$ cat src/rtl/s444_bist_pkg.sv
// Shared definitions for the s444 BIST controller.
// Holds the controller state encoding, the 16-bit LFSR/MISR feedback taps
// (x^16 + x^14 + x^13 + x^11, taken from bits 15,13,12,10), the default
// pattern seed, the response width and the bit position of each s444
// primary output inside the packed RESP word.
package s444_bist_pkg;

    typedef enum logic [2:0] {
        ST_IDLE,
        ST_INIT,
        ST_RUN,
        ST_FLUSH,
        ST_DONE
    } state_t;

    localparam logic [15:0] LFSR_TAPS    = 16'hB400;
    localparam logic [15:0] DEFAULT_SEED = 16'hACE1;

    localparam int unsigned RESP_W    = 6;
    localparam int unsigned RESP_G107 = 0;
    localparam int unsigned RESP_G108 = 1;
    localparam int unsigned RESP_G118 = 2;
    localparam int unsigned RESP_G119 = 3;
    localparam int unsigned RESP_G167 = 4;
    localparam int unsigned RESP_G168 = 5;

    // One left shift of the Fibonacci register; feedback is the XOR of the taps.
    function automatic logic [15:0] lfsr_step(input logic [15:0] v);
        return {v[14:0], ^(v & LFSR_TAPS)};
    endfunction

endpackage

$ cat src/rtl/bist_lfsr16.sv
// 16-bit Fibonacci shift register used both as the pattern generator and
// as the response compactor (MISR).
// Ports:
//   clk, rst_n  clock and asynchronous active-low reset (reset to RESET_VAL)
//   load        parallel load of load_val (wins over shift_en)
//   shift_en    advance one step, XORing xor_in into the shifted value
//   xor_in      parallel compaction input (tie to zero for a plain LFSR)
//   q           current register contents
module bist_lfsr16
    import s444_bist_pkg::*;
#(
    parameter logic [15:0] RESET_VAL = '0
) (
    input  logic        clk,
    input  logic        rst_n,
    input  logic        load,
    input  logic [15:0] load_val,
    input  logic        shift_en,
    input  logic [15:0] xor_in,
    output logic [15:0] q
);

    always_ff @(posedge clk or negedge rst_n) begin
        if (!rst_n) begin
            q <= RESET_VAL;
        end else if (load) begin
            q <= load_val;
        end else if (shift_en) begin
            q <= lfsr_step(q) ^ xor_in;
        end
    end

endmodule

$ cat src/rtl/s444_bist_ctrl.sv
// BIST controller for the s444 benchmark.
// Drives G0/G1/G2 from a pseudo-random pattern LFSR, compacts the six
// registered s444 outputs into a 16-bit MISR and compares the final
// signature against GOLDEN_SIG.
// Ports:
//   CLOCK, RESET_N      clock shared with the s444 instance, async active-low reset
//   START               one-cycle pulse; starts a test from IDLE or DONE
//   DUT_G0..DUT_G2      registered drive of the benchmark primary inputs
//   RESP                {G168,G167,G119,G118,G108,G107} from the benchmark
//   BUSY, DONE          status (BUSY covers INIT, RUN and FLUSH)
//   PASS                final signature matched; only meaningful while DONE
//   SIGNATURE           live MISR contents
module s444_bist_ctrl
    import s444_bist_pkg::*;
#(
    parameter int unsigned PATTERN_COUNT = 1024,
    parameter int unsigned INIT_CYCLES   = 4,
    parameter logic [15:0] LFSR_SEED     = DEFAULT_SEED,
    parameter logic [15:0] GOLDEN_SIG    = 16'h0000
) (
    input  logic              CLOCK,
    input  logic              RESET_N,
    input  logic              START,
    output logic              DUT_G0,
    output logic              DUT_G1,
    output logic              DUT_G2,
    input  logic [RESP_W-1:0] RESP,
    output logic              BUSY,
    output logic              DONE,
    output logic              PASS,
    output logic [15:0]       SIGNATURE
);

    localparam int unsigned CW        = $clog2(PATTERN_COUNT + 1);
    localparam logic [CW-1:0] PAT_LAST  = CW'(PATTERN_COUNT - 1);
    localparam logic [7:0]    INIT_LAST = 8'(INIT_CYCLES - 1);

    state_t          state, state_nx;
    logic [7:0]      init_cnt;
    logic [CW-1:0]   pat_cnt;
    logic            start_run;
    logic            pat_shift;
    logic            cap_en;
    logic [15:0]     pat;
    logic [15:0]     resp_word;
    logic [15:0]     misr_final;

    assign start_run = START && (state == ST_IDLE || state == ST_DONE);
    assign resp_word = {{(16 - RESP_W){1'b0}}, RESP};
    // MISR value after the last capture, which happens on the FLUSH edge itself.
    assign misr_final = lfsr_step(SIGNATURE) ^ resp_word;

    // The pattern register runs one step ahead of the drive flops: the drive
    // for RUN cycle k is latched from pat while pat advances to pattern k+1.
    assign pat_shift = (state_nx == ST_RUN);

    always_comb begin
        state_nx = state;
        unique case (state)
            ST_IDLE, ST_DONE: if (START) state_nx = ST_INIT;
            ST_INIT:          if (init_cnt == INIT_LAST) state_nx = ST_RUN;
            ST_RUN:           if (pat_cnt == PAT_LAST) state_nx = ST_FLUSH;
            ST_FLUSH:         state_nx = ST_DONE;
            default:          state_nx = ST_IDLE;
        endcase
    end

    always_ff @(posedge CLOCK or negedge RESET_N) begin
        if (!RESET_N) begin
            state <= ST_IDLE;
        end else begin
            state <= state_nx;
        end
    end

    always_ff @(posedge CLOCK or negedge RESET_N) begin
        if (!RESET_N) begin
            init_cnt <= '0;
            pat_cnt  <= '0;
        end else if (start_run) begin
            init_cnt <= '0;
            pat_cnt  <= '0;
        end else begin
            if (state == ST_INIT) init_cnt <= init_cnt + 8'd1;
            if (state == ST_RUN)  pat_cnt  <= (state_nx == ST_FLUSH) ? '0 : pat_cnt + CW'(1);
        end
    end

    always_ff @(posedge CLOCK or negedge RESET_N) begin
        if (!RESET_N) begin
            DUT_G0 <= 1'b1;
            DUT_G1 <= 1'b0;
            DUT_G2 <= 1'b0;
            BUSY   <= 1'b0;
            DONE   <= 1'b0;
            PASS   <= 1'b0;
            cap_en <= 1'b0;
        end else begin
            // Response lags the drive by one cycle, so capture trails RUN by one.
            cap_en <= (state == ST_RUN);
            BUSY   <= (state_nx == ST_INIT) || (state_nx == ST_RUN) || (state_nx == ST_FLUSH);
            DONE   <= (state_nx == ST_DONE);
            if (pat_shift) begin
                DUT_G0 <= &pat[2:0];
                DUT_G1 <= pat[3];
                DUT_G2 <= pat[4];
            end else begin
                DUT_G0 <= 1'b1;
                DUT_G1 <= 1'b0;
                DUT_G2 <= 1'b0;
            end
            if (state == ST_FLUSH) begin
                PASS <= (misr_final == GOLDEN_SIG);
            end else if (start_run) begin
                PASS <= 1'b0;
            end
        end
    end

    bist_lfsr16 #(.RESET_VAL(LFSR_SEED)) u_pattern (
        .clk      (CLOCK),
        .rst_n    (RESET_N),
        .load     (start_run),
        .load_val (LFSR_SEED),
        .shift_en (pat_shift),
        .xor_in   (16'h0000),
        .q        (pat)
    );

    bist_lfsr16 #(.RESET_VAL(16'h0000)) u_misr (
        .clk      (CLOCK),
        .rst_n    (RESET_N),
        .load     (start_run),
        .load_val (16'h0000),
        .shift_en (cap_en),
        .xor_in   (resp_word),
        .q        (SIGNATURE)
    );

endmodule

$ cat config.mk
export PLATFORM = ihp-sg13g2
export DESIGN_NAME = s444_bist_ctrl
export DESIGN_NICKNAME = d
export VERILOG_FILES = /design/src/rtl/s444_bist_pkg.sv /design/src/rtl/bist_lfsr16.sv /design/src/rtl/s444_bist_ctrl.sv
export SDC_FILE = /design/constraint.sdc
export NUM_CORES = 1
export LEC_CHECK = 0
export BUFFER_PORTS_ARGS = -buffer_cell sg13g2_buf_1
export CAP_MARGIN = 5
export CORE_ASPECT_RATIO = 1.5
export CORE_MARGIN = 24
export CORE_UTILIZATION = 55
export DETAILED_ROUTE_END_ITERATION = 8
export PLACE_DENSITY_LB_ADDON = 0.12
export SYNTH_ARGS = -nofsm -noshare
export SYNTH_HDL_FRONTEND = slang
export SYNTH_SLANG_ARGS = --single-unit
$ cat constraint.sdc
create_clock -name CLOCK -period 2.17 [get_ports CLOCK]
set_clock_uncertainty 0.2 [all_clocks]
set_input_delay 0.217 -clock CLOCK [delete_from_list [all_inputs] [get_ports CLOCK]]
set_output_delay 0.217 -clock CLOCK [all_outputs]
set_load 0.005 [all_outputs]
==> run summary, run 1 <==
Vias/cell - 5.78
syn_nets - 273
Crit Path Max Fanout - 8
number of DRC markers in iteration 0 - 127
# DRC - 0
Clock Root Buffer - buf_4
top-area cell type share of the netlist area - 57.9%
largest net degree at the start of global routing - 17
Critical Path RT - 2.18 ns
worst min path class - in2reg
fraction of the yosys area taken by sequential cells - 57.9%
arrival time worst endpoint - 1.55 ns
Tot Pwr - 3.40 mW
layout overhead on the synthesized area - 15.6%
Worst slew margin - 83.9%
initial antenna violation count - 0
final setup violating endpoints - 0
tapcell count - 0
Top FF cell, synth - dfrbpq_1
proportion of synthesized area in mux cells - 5.22%
fraction of layout cells with a size suffix above 1 - 9.28%
Worst-Skew Late Latency - 0.33 ns
clock slew at reported path FFs - 0.03 ns
CP max stage delay - 0.23 ns
I/O pin cnt - 31
# Post-CTS Setup Buffers - 0
crit path kind - reg2reg
Fillers - 431
drt pass-1 iters - 4
vias in the first global route - 2004
CTS max path bufs - 2
Synth Area per Inst - 19.2 um2
Startpoint Class - flip-flop
Area contributors post-synth - dfrbpq_1, nor2_1, xnor2_1, xor2_1, mux2_1
switching part of the total - 21.7%
list of most frequent post-synthesis cells - dfrbpq_1, nor2_1, xnor2_1
max-cap viol count - 0
Setup TNS - 0 ns
Total Nets Final - 341
Clock power frac - 25.3%
post-route clock period utilization - 71.1%
Final Hold Viols - 0
total die area - 20900 um2
CP Capture Type - flip-flop
first-pass GRT wire length - 13200 um
CTS buffer count - 17
largest family of logic cells by synthesized area - simple AND/OR/NAND/NOR gates
Max Slew Vio Count - 0
crit path cell chain - nand2b_2 > nor4_1 > a21oi_2 > nand2_2 > buf_1 > mux2_2
Yosys top cell by area - dfrbpq_1
Inserted Diodes - 0
Register-to-Register Setup Slack - 0.63 ns
Antenna Nets Post-Route - 0
Switch Pwr - 0.740 mW
Synth Instances - 264
Crit-path slowest cell - mux2_2
Simple-Gate Fraction of Synth Area - 19.6%
failing checks - fanout limit
CTS tree - done
Logic pwr share - 19.0%
worst slew pin tran - 0.403 ns
Rows - 30
synthesized area - 5070 um2
RSZ-0062 raised after global routing - false
Power Dens Cells - 580 nW/um2
H-tree depth - 4
CTS sink cnt - 60
max-fanout violation count - 1
post-synthesis xor/xnor area fraction - 8.29%
Starting Density - 57.2%
DR WL/cell - 24.0 um
Synth warnings - 1
Pleak - 222 nW
peak supply drop - 0.00492 V
DP HPWL - 6070 um
Die Ht - 166 um
vias - 1930
Max Freq - 648 MHz
fin crit period - 1.54 ns
Synth cell types - 30
GR Overflow Total - 0
status - finished with violations
post-synthesis compound-gate area fraction - 5.33%
Flop pwr share - 55.7%
core area - 8870 um2
top-count cell post-synth - dfrbpq_1
Int Pwr - 2.66 mW
WL final - 8030 um
Die Wd - 126 um
buffers added on ports - 30
Overall Global Routing Usage - 5.78%
RePlAce Congestion - 0.505
Synth Register Bits - 60
==> power by group through the flow <==
stage                     Combinational, mW  Sequential [mW]  Clock (mW)
after floorplan                       0.512             1.88           0
after global placement                0.633             1.91           0
after detailed placement              0.645             1.91           0
after CTS                             0.655             1.90       0.881
after global routing                  0.727             1.91       0.928
final                                 0.645             1.90       0.862
==> sequential cells by signal, summed over array words and instances (netlist names), 2 cells and up <==
signal / cells
state: 2
init_cnt: 8
u_pattern.q: 16
u_misr.q: 16
pat_cnt: 11
==> cells by family (layout without fill, tap and decap cells) <==
kind of cell | count (synthesis) | after routing
buffers and inverters | 22 | 92
muxes | 14 | 14
AOI/OAI and AO/OA | 25 | 25
and+or+nand+nor | 114 | 114
DFF | 60 | 60
xor gates and xnor gates | 29 | 29
==> layer usage <==
metal / track usage (%) / vias up / wire [um]
Metal2: 15.8 / 807 / 4640
Metal4: 0.410 / 0 / 321
Metal5: 0 / - / 0
Metal1: - / 1071 / -
Metal3: 7.75 / 52 / 3070
==> per-stage QoR <==
step | utilization (%) | area (um2) | cells | hold slack (ns) | worst slack (ns)
floorplan | - | 5070 | 264 | 0.0577 | 0.802
global placement | 60.1 | 5340 | 306 | 0.0758 | 0.673
detailed placement | 60.1 | 5340 | 306 | 0.0778 | 0.636
CTS | 66.1 | 5860 | 334 | 0.0710 | 0.625
global route | 66.1 | 5860 | 334 | 0.0786 | 0.526
finish | 66.1 | 5860 | 334 | 0.0782 | 0.628
==> worst max-delay path, delay by kind of cell (launching register included) <==
kind,cells,cell delay (ns)
flip-flops,1,0.21
multiplexers,1,0.23
AND/OR/NAND/NOR,3,0.40
buffers and inverters,1,0.22
AO/OA/AOI/OAI,1,0.16
==> cell type report <==
class | instances | area (um2) | share of cell area [%]
Inverter | 11 | 59.9 | 1.02
Multi-Input combinational cell | 182 | 1950 | 33.2
Sequential cell | 60 | 2940 | 50.1
Timing Repair Buffer | 60 | 503 | 8.57
Clock inverter | 4 | 21.8 | 0.371
Clock buffer | 17 | 392 | 6.68
==> what timing repair did <==
action | CTS | global route
resized for setup | 0 | 0
hold endpoints to repair | 10 | 0
hold buffers | 7 | 0
==> path summary, 6_finish.rpt <==
path | start | end | depth (start not counted)
min | RESP[0] | PASS$_DFFE_PN0P_ | 5
min in group asynchronous | RESET_N | u_pattern.q[0]$_DFFE_PN1P_ | 2
max reg2reg | DONE$_DFF_PN0_ | u_pattern.q[12]$_DFFE_PN0P_ | 6
max | DONE$_DFF_PN0_ | u_pattern.q[12]$_DFFE_PN0P_ | 6
min reg2reg | pat_cnt[10]$_DFFE_PN0P_ | pat_cnt[10]$_DFFE_PN0P_ | 1
max in group asynchronous | RESET_N | state[0]$_DFF_PN0_ | 5
==> layout by cell type, fill, tap and decap left out, types with 2 or more instances in the layout <==
| cell type | n |
|---|---|
| nor2_1 | 46 |
| dfrbpq_1 | 60 |
| nand4_1 | 6 |
| nand3b_1 | 4 |
| xor2_1 | 12 |
| and2_1 | 9 |
| a221oi_1 | 6 |
| nor2b_1 | 12 |
| buf_8 | 16 |
| nand3_1 | 8 |
| xnor2_1 | 17 |
| buf_2 | 2 |
| o21ai_1 | 5 |
| nor4_1 | 6 |
| mux2_1 | 8 |
| a21oi_1 | 12 |
| mux2_2 | 6 |
| nand2_1 | 14 |
| dlygate4sd3_1 | 7 |
| buf_1 | 51 |
| inv_1 | 15 |
| nand2b_1 | 2 |
No activity file was read; power rests on OpenSTA's default activity.
==> run 2, diff against run 1 <==
--- a/config.mk
+++ b/config.mk
@@ -9,7 +9,7 @@
 export CAP_MARGIN = 5
 export CORE_ASPECT_RATIO = 1.5
 export CORE_MARGIN = 24
-export CORE_UTILIZATION = 55
+export CORE_UTILIZATION = 52
 export DETAILED_ROUTE_END_ITERATION = 8
 export PLACE_DENSITY_LB_ADDON = 0.12
 export SYNTH_ARGS = -nofsm -noshare
==> constraint.sdc (replaced) <==
create_clock -name CLOCK -period 1.3 [get_ports CLOCK]
set_clock_uncertainty 0.2 [all_clocks]
set_input_delay 0.13 -clock CLOCK [delete_from_list [all_inputs] [get_ports CLOCK]]
set_output_delay 0.13 -clock CLOCK [all_outputs]
set_load 0.005 [all_outputs]
==> run summary, run 2 (synthesized netlist as in run 1, its figures left out) <==
Critical Path RT - 1.31 ns (-0.87 ns)
Startpoint Class - flip-flop
Pleak - 231 nW (+4.1%)
final core utilization - 67.1% (+1.0 points)
Int Pwr - 4.69 mW (+76%)
Logic pwr share - 21.6% (+2.6 points)
CP Capture Point - u_pattern.q[10]$_DFFE_PN1P_
crit path kind - reg2reg
first-pass GRT wire length - 13800 um (+4.1%)
Total Nets Final - 375 (+10%)
Crit-path slowest cell - or4_1
status - finished with violations
Finished Layout Cells - 379 (+13%)
CTS buffer count - 17 (unchanged)
Starting Density - 53.7% (-3.5 points)
Inserted Diodes - 0 (unchanged)
CP Capture Type - flip-flop
vias in the first global route - 2217 (+11%)
peak supply drop - 0.00730 V (+48%)
WL Metal4 - 119 um (-63%)
DR WL Metal3 - 3340 um (+8.8%)
Rows - 31 (+3.3%)
post-route clock period utilization - 99.9% (+29 points)
RR Startpoint - init_cnt[2]$_DFFE_PN0P_
Die Ht - 169 um (+2.0%)
worst slew pin tran - 0.187 ns (-0.216 ns)
Power Dens Cells - 951 nW/um2 (+64%)
Tot Pwr - 6.03 mW (+77%)
Worst-Skew Late Latency - 0.33 ns (about the same)
# DRC - 0 (unchanged)
Crit Path Max Fanout - 8 (unchanged)
H-tree depth - 4 (unchanged)
total die area - 21700 um2 (+3.8%)
Max Freq - 770 MHz (+19%)
wl on Metal2 - 5100 um (+10%)
drt pass-1 iters - 4 (unchanged)
Clock power frac - 26.0% (+0.7 points)
max-fanout violation count - 1 (unchanged)
RR Endpoint - u_pattern.q[10]$_DFFE_PN1P_
largest net degree at the start of global routing - 17 (unchanged)
Critical path origin - init_cnt[2]$_DFFE_PN0P_
clock slew at reported path FFs - 0.03 ns (about the same)
RSZ-0062 raised after global routing - true
WL final - 8560 um (+6.6%)
Worst slew margin - 92.6% (+8.6 points)
CP max stage delay - 0.21 ns (-0.02 ns)
Max Slew Vio Count - 0 (unchanged)
vias - 2077 (+7.6%)
final setup violating endpoints - 0 (unchanged)
worst min path class - in2reg
initial antenna violation count - 0 (unchanged)
Area after DPL - 5610 um2 (+5.1%)
CP delay by family, top - simple AND/OR/NAND/NOR gates
CTS max path bufs - 2 (unchanged)
max-cap viol count - 0 (unchanged)
commonest non-fill, non-tap cell in the layout - buf_1
failing checks - fanout limit
Fillers - 473 (+9.7%)
Vias/cell - 5.48 (-5.2%)
Final Hold Viols - 0 (unchanged)
fraction of layout cells with a size suffix above 1 - 15.0% (+5.8 points)
placed cell count - 335 (+9.5%)
Switch Pwr - 1.34 mW (+81%)
CP Buf/Inv Count - 1 (unchanged)
switching part of the total - 22.2% (+0.43 points)
fin crit period - 1.30 ns (-0.243 ns)
post-route cell area - 6340 um2 (+8.1%)
Worst Reg2Reg Path Length in Cells - 6 (unchanged)
CTS sink cnt - 60 (unchanged)
CP Depth - 6 (unchanged)
commonest cells after routing, fill and taps aside - buf_1, dfrbpq_1, nor2_1, buf_8, xnor2_1
Clock Root Buffer - buf_4
Register-to-Register Setup Slack - 0.0007 ns (-0.63 ns)
Overall Global Routing Usage - 5.80% (+0.022 points)
GR Overflow Total - 0 (unchanged)
DP HPWL - 6430 um (+6.0%)
Flop pwr share - 52.4% (-3.3 points)
number of DRC markers in iteration 0 - 82 (-35%)
DR WL/cell - 22.6 um (-6.0%)
CTS tree - done
RePlAce Congestion - 0.480 (-4.9%)
tapcell count - 0 (unchanged)
layout overhead on the synthesized area - 25.0%
buffers added on ports - 30 (unchanged)
core area - 9450 um2 (+6.5%)
arrival time worst endpoint - 1.31 ns (-0.24 ns)
Antenna Nets Post-Route - 0 (unchanged)
I/O pin cnt - 31 (unchanged)
Die Wd - 129 um (+1.8%)
crit path cell chain - or4_1 > nor4_2 > a21o_2 > nand2_2 > buf_8 > mux2_2
Regs by FF count - u_misr.q x16, u_pattern.q x16, pat_cnt x11
==> run 2: what timing repair did <==
| item | 4_1_cts | 5_1_grt |
|---|---|---|
| endpoints found under the hold margin | 23 | 0 |
| hold buffers | 7 | 0 |
| gates resized for setup | 2 | 14 |
| pin swaps | 1 | 8 |
| setup endpoints to repair | 4 | 23 |
| setup buffers | 0 | 5 |
==> run 2: routing by layer <==
| metal | GRT usage, % | up-vias | part of all wire (%) |
|---|---|---|---|
| Metal1 | - | 1153 | - |
| Metal2 | 15.7 | 907 | 60 |
| Metal3 | 8.24 | 17 | 39 |
| Metal4 | 0 | 0 | 1.4 |
| Metal5 | 0 | - | 0 |
==> run 2: worst min-delay path by stage <==
stage / depth (start not counted) / startpoint / end
floorplan: 0 / RESET_N / BUSY$_DFF_PN0_
global placement: 1 / pat_cnt[10]$_DFFE_PN0P_ / pat_cnt[10]$_DFFE_PN0P_
detailed placement: 1 / pat_cnt[10]$_DFFE_PN0P_ / pat_cnt[10]$_DFFE_PN0P_
CTS: 5 / RESP[0] / PASS$_DFFE_PN0P_
global route: 5 / RESP[0] / PASS$_DFFE_PN0P_
finish: 5 / RESP[0] / PASS$_DFFE_PN0P_
==> run 2: layout make-up <==
cell class | instances | area [um2] | share of cell area, %
clock buffer | 28 | 472 | 7.44
timing repair buffer | 94 | 840 | 13.2
multi-input combinational | 182 | 2000 | 31.6
inverter | 11 | 59.9 | 0.944
sequential | 60 | 2950 | 46.5
clock inverter | 4 | 21.8 | 0.343
==> run 2: power groups by stage <==
stage	combinational (mW)	sequential, mW	clock (mW)
after global placement	1.21	3.17	0
after CTS	1.26	3.15	1.60
after floorplan	0.854	3.14	0
after detailed placement	1.23	3.17	0
after global routing	1.44	3.19	1.68
final	1.30	3.16	1.57
==> run 2: worst min-delay path, cell delays in order <==
cell	delay [ns]
buf_1	0.06
xor2_1	0.07
xnor2_1	0.11
nand4_1	0.08
o21ai_1	0.06
==> run 2: through the flow <==
step                setup TNS, ns  setup WS [ns]  hold slack, ns
floorplan                  -0.283        -0.0355          0.0270
global placement          -0.0168       -0.00950          0.0753
detailed placement        -0.0764        -0.0291          0.0798
CTS                      -0.00638       -0.00421         0.00680
global route               -0.890        -0.0726          0.0340
finish                          0       0.000702          0.0141
==> run 3, diff against run 2 <==
--- a/config.mk
+++ b/config.mk
@@ -5,7 +5,7 @@
 export SDC_FILE = /design/constraint.sdc
 export NUM_CORES = 1
 export LEC_CHECK = 0
-export BUFFER_PORTS_ARGS = -buffer_cell sg13g2_buf_1
+export BUFFER_PORTS_ARGS = -buffer_cell sg13g2_buf_2
 export CAP_MARGIN = 5
 export CORE_ASPECT_RATIO = 1.5
 export CORE_MARGIN = 24
==> run summary, run 3 (synthesized netlist as in run 1, its figures left out) <==
post-route clock period utilization - 112% (+12 points)
Fillers - 457 (-3.4%)
Hold EP - pat_cnt[10]$_DFFE_PN0P_
WL final - 8580 um (+0.29%)
Worst-Skew Late Latency - 0.33 ns (about the same)
Int Pwr - 4.73 mW (+0.76%)
Crit Path Max Fanout - 8 (unchanged)
H-tree depth - 4 (unchanged)
total die area - 21700 um2 (unchanged)
crit path kind - reg2reg
failing checks - fanout limit, setup timing
area of the multi-input gates - 1980 um2 (-0.82%)
# DRC - 0 (unchanged)
arrival time worst endpoint - 1.46 ns (+0.15 ns)
DR WL/cell - 22.1 um (-2.0%)
DP HPWL - 6160 um (-4.3%)
Flop pwr share - 51.8% (-0.6 points)
status - finished with violations
pre-CTS WS - -0.0340 ns (-0.00493 ns)
max-cap viol count - 0 (unchanged)
clock slew at reported path FFs - 0.03 ns (about the same)
WHS Path Cells - 1 (-4)
Inserted Diodes - 0 (unchanged)
Die Wd - 129 um (unchanged)
layout overhead on the synthesized area - 27.7%
crit path cell chain - or4_1 > nor4_2 > buf_1 > a21o_2 > nand2_2 > buf_8 > mux2_2
initial antenna violation count - 0 (unchanged)
vias in the first global route - 2240 (+1.0%)
Worst Reg2Reg Path Length in Cells - 7 (+1)
Switch Pwr - 1.34 mW (+0.39%)
fraction of layout cells with a size suffix above 1 - 21.9% (+6.9 points)
Total Nets Final - 384 (+2.4%)
CP Capture Type - flip-flop
Worst slew margin - 91.5% (-1.1 points)
I/O pin cnt - 31 (unchanged)
Clock power frac - 25.9% (about the same)
worst min path class - reg2reg
RR Startpoint - init_cnt[3]$_DFFE_PN0P_
largest net degree at the start of global routing - 17 (unchanged)
Final Hold Viols - 0 (unchanged)
Pleak - 227 nW (-1.6%)
commonest non-fill, non-tap cell in the layout - buf_1
CP max stage delay - 0.23 ns (+0.02 ns)
fin crit period - 1.45 ns (+0.153 ns)
number of DRC markers in iteration 0 - 150 (+83%)
setup ws final - -0.153 ns (-0.153 ns)
hold slack - 0.0832 ns (+0.0691 ns)
Max Slew Vio Count - 0 (unchanged)
CTS max path bufs - 2 (unchanged)
Register-to-Register Setup Slack - -0.15 ns (-0.15 ns)
CTS buffer count - 17 (unchanged)
max-fanout violation count - 1 (unchanged)
peak supply drop - 0.0113 V (+55%)
RSZ-0062 raised after global routing - true
CP delay by family, top - simple AND/OR/NAND/NOR gates
drt pass-1 iters - 4 (unchanged)
Crit-path slowest cell - or4_1
Starting Density - 53.7% (unchanged)
Power Dens Cells - 937 nW/um2 (-1.5%)
first-pass GRT wire length - 14200 um (+3.4%)
Regs by FF count - u_misr.q x16, u_pattern.q x16, pat_cnt x11
RR Endpoint - u_pattern.q[9]$_DFFE_PN0P_
buffers added on ports - 30 (unchanged)
Antenna Nets Post-Route - 0 (unchanged)
CTS tree - done
Critical Path RT - 1.31 ns (about the same)
core area - 9450 um2 (unchanged)
CP Buf/Inv Count - 2 (+1)
Rows - 31 (unchanged)
commonest cells after routing, fill and taps aside - buf_1, dfrbpq_1, nor2_1, buf_2, buf_8
Die Ht - 169 um (unchanged)
GR Overflow Total - 0 (unchanged)
tapcell count - 0 (unchanged)
final setup violating endpoints - 20 (+20)
switching part of the total - 22.1% (-0.063 points)
Clock Root Buffer - buf_4
Vias/cell - 5.54 (+1.1%)
Hold Crit Start - pat_cnt[10]$_DFFE_PN0P_
Logic pwr share - 22.2% (+0.6 points)
RePlAce Congestion - 0.483 (+0.58%)
Overall Global Routing Usage - 5.90% (+0.10 points)
worst slew pin tran - 0.214 ns (+0.0275 ns)
Startpoint Class - flip-flop
CTS sink cnt - 60 (unchanged)
Max Freq - 688 MHz (-11%)
vias - 2149 (+3.5%)
register area - 2950 um2 (unchanged)
## run 3: worst max-delay path by stage
stage / cells after the start / end / from / slack [ns]
floorplan: 6 / u_pattern.q[0]$_DFFE_PN1P_ / init_cnt[6]$_DFFE_PN0P_ / -0.04
global placement: 6 / u_pattern.q[5]$_DFFE_PN1P_ / DONE$_DFF_PN0_ / 0.009
detailed placement: 6 / u_pattern.q[9]$_DFFE_PN0P_ / init_cnt[6]$_DFFE_PN0P_ / -0.03
CTS: 6 / u_pattern.q[9]$_DFFE_PN0P_ / init_cnt[6]$_DFFE_PN0P_ / -0.05
global route: 7 / u_pattern.q[13]$_DFFE_PN1P_ / init_cnt[3]$_DFFE_PN0P_ / -0.21
finish: 7 / u_pattern.q[9]$_DFFE_PN0P_ / init_cnt[3]$_DFFE_PN0P_ / -0.15
## run 3: timing repair
item	in CTS	in global routing
pin swaps	1	6
endpoints found under the setup margin	17	36
hold endpoints to repair	21	0
gates resized for setup	2	13
hold buffers	8	0
setup buffers	7	4
## run 3: area by class of cell
class                           instances  area share, %
Timing Repair Buffer                  103           15.4
Inverter                               11          0.924
Clock inverter                          4          0.336
Multi-Input combinational cell        182           30.6
Clock buffer                           28           7.28
Sequential cell                        60           45.5
## run 3: power by group through the flow
stage                     combinational [mW]  clock (mW)  sequential, mW
final                                   1.35        1.58            3.15
after global routing                    1.50        1.69            3.17
after CTS                               1.34        1.60            3.14
after detailed placement                1.28           0            3.16
after global placement                  1.25           0            3.16
after floorplan                        0.854           0            3.14
## run 3: worst reg2reg max path, stage by stage (launching register included)
cell	delay, ns
dfrbpq_2	0.18
or4_1	0.23
nor4_2	0.16
buf_1	0.11
a21o_2	0.12
nand2_2	0.08
buf_8	0.11
mux2_2	0.14
## run 3: per-stage QoR
| step | cells | util [%] | total power [mW] | cell area (um2) | setup TNS, ns |
|---|---|---|---|---|---|
| final | 388 | 68.6 | 6.07 | 6480 | -2.48 |
| after global routing | 388 | 68.6 | 6.37 | 6480 | -3.68 |
| after CTS | 385 | 67.8 | 6.08 | 6410 | -0.624 |
| after detailed placement | 338 | 60.7 | 4.44 | 5730 | -0.306 |
| after global placement | 338 | 60.7 | 4.41 | 5730 | 0 |
| after floorplan | 264 | - | 3.99 | 5080 | -0.283 |
## run 3: routing by layer
| metal | track usage (%) | routed length, um | vias up |
|---|---|---|---|
| Metal1 | - | - | 1171 |
| Metal2 | 16.1 | 4910 | 945 |
| Metal4 | 0 | 233 | 0 |
| Metal3 | 8.29 | 3440 | 33 |
| Metal5 | 0 | 0 | - |
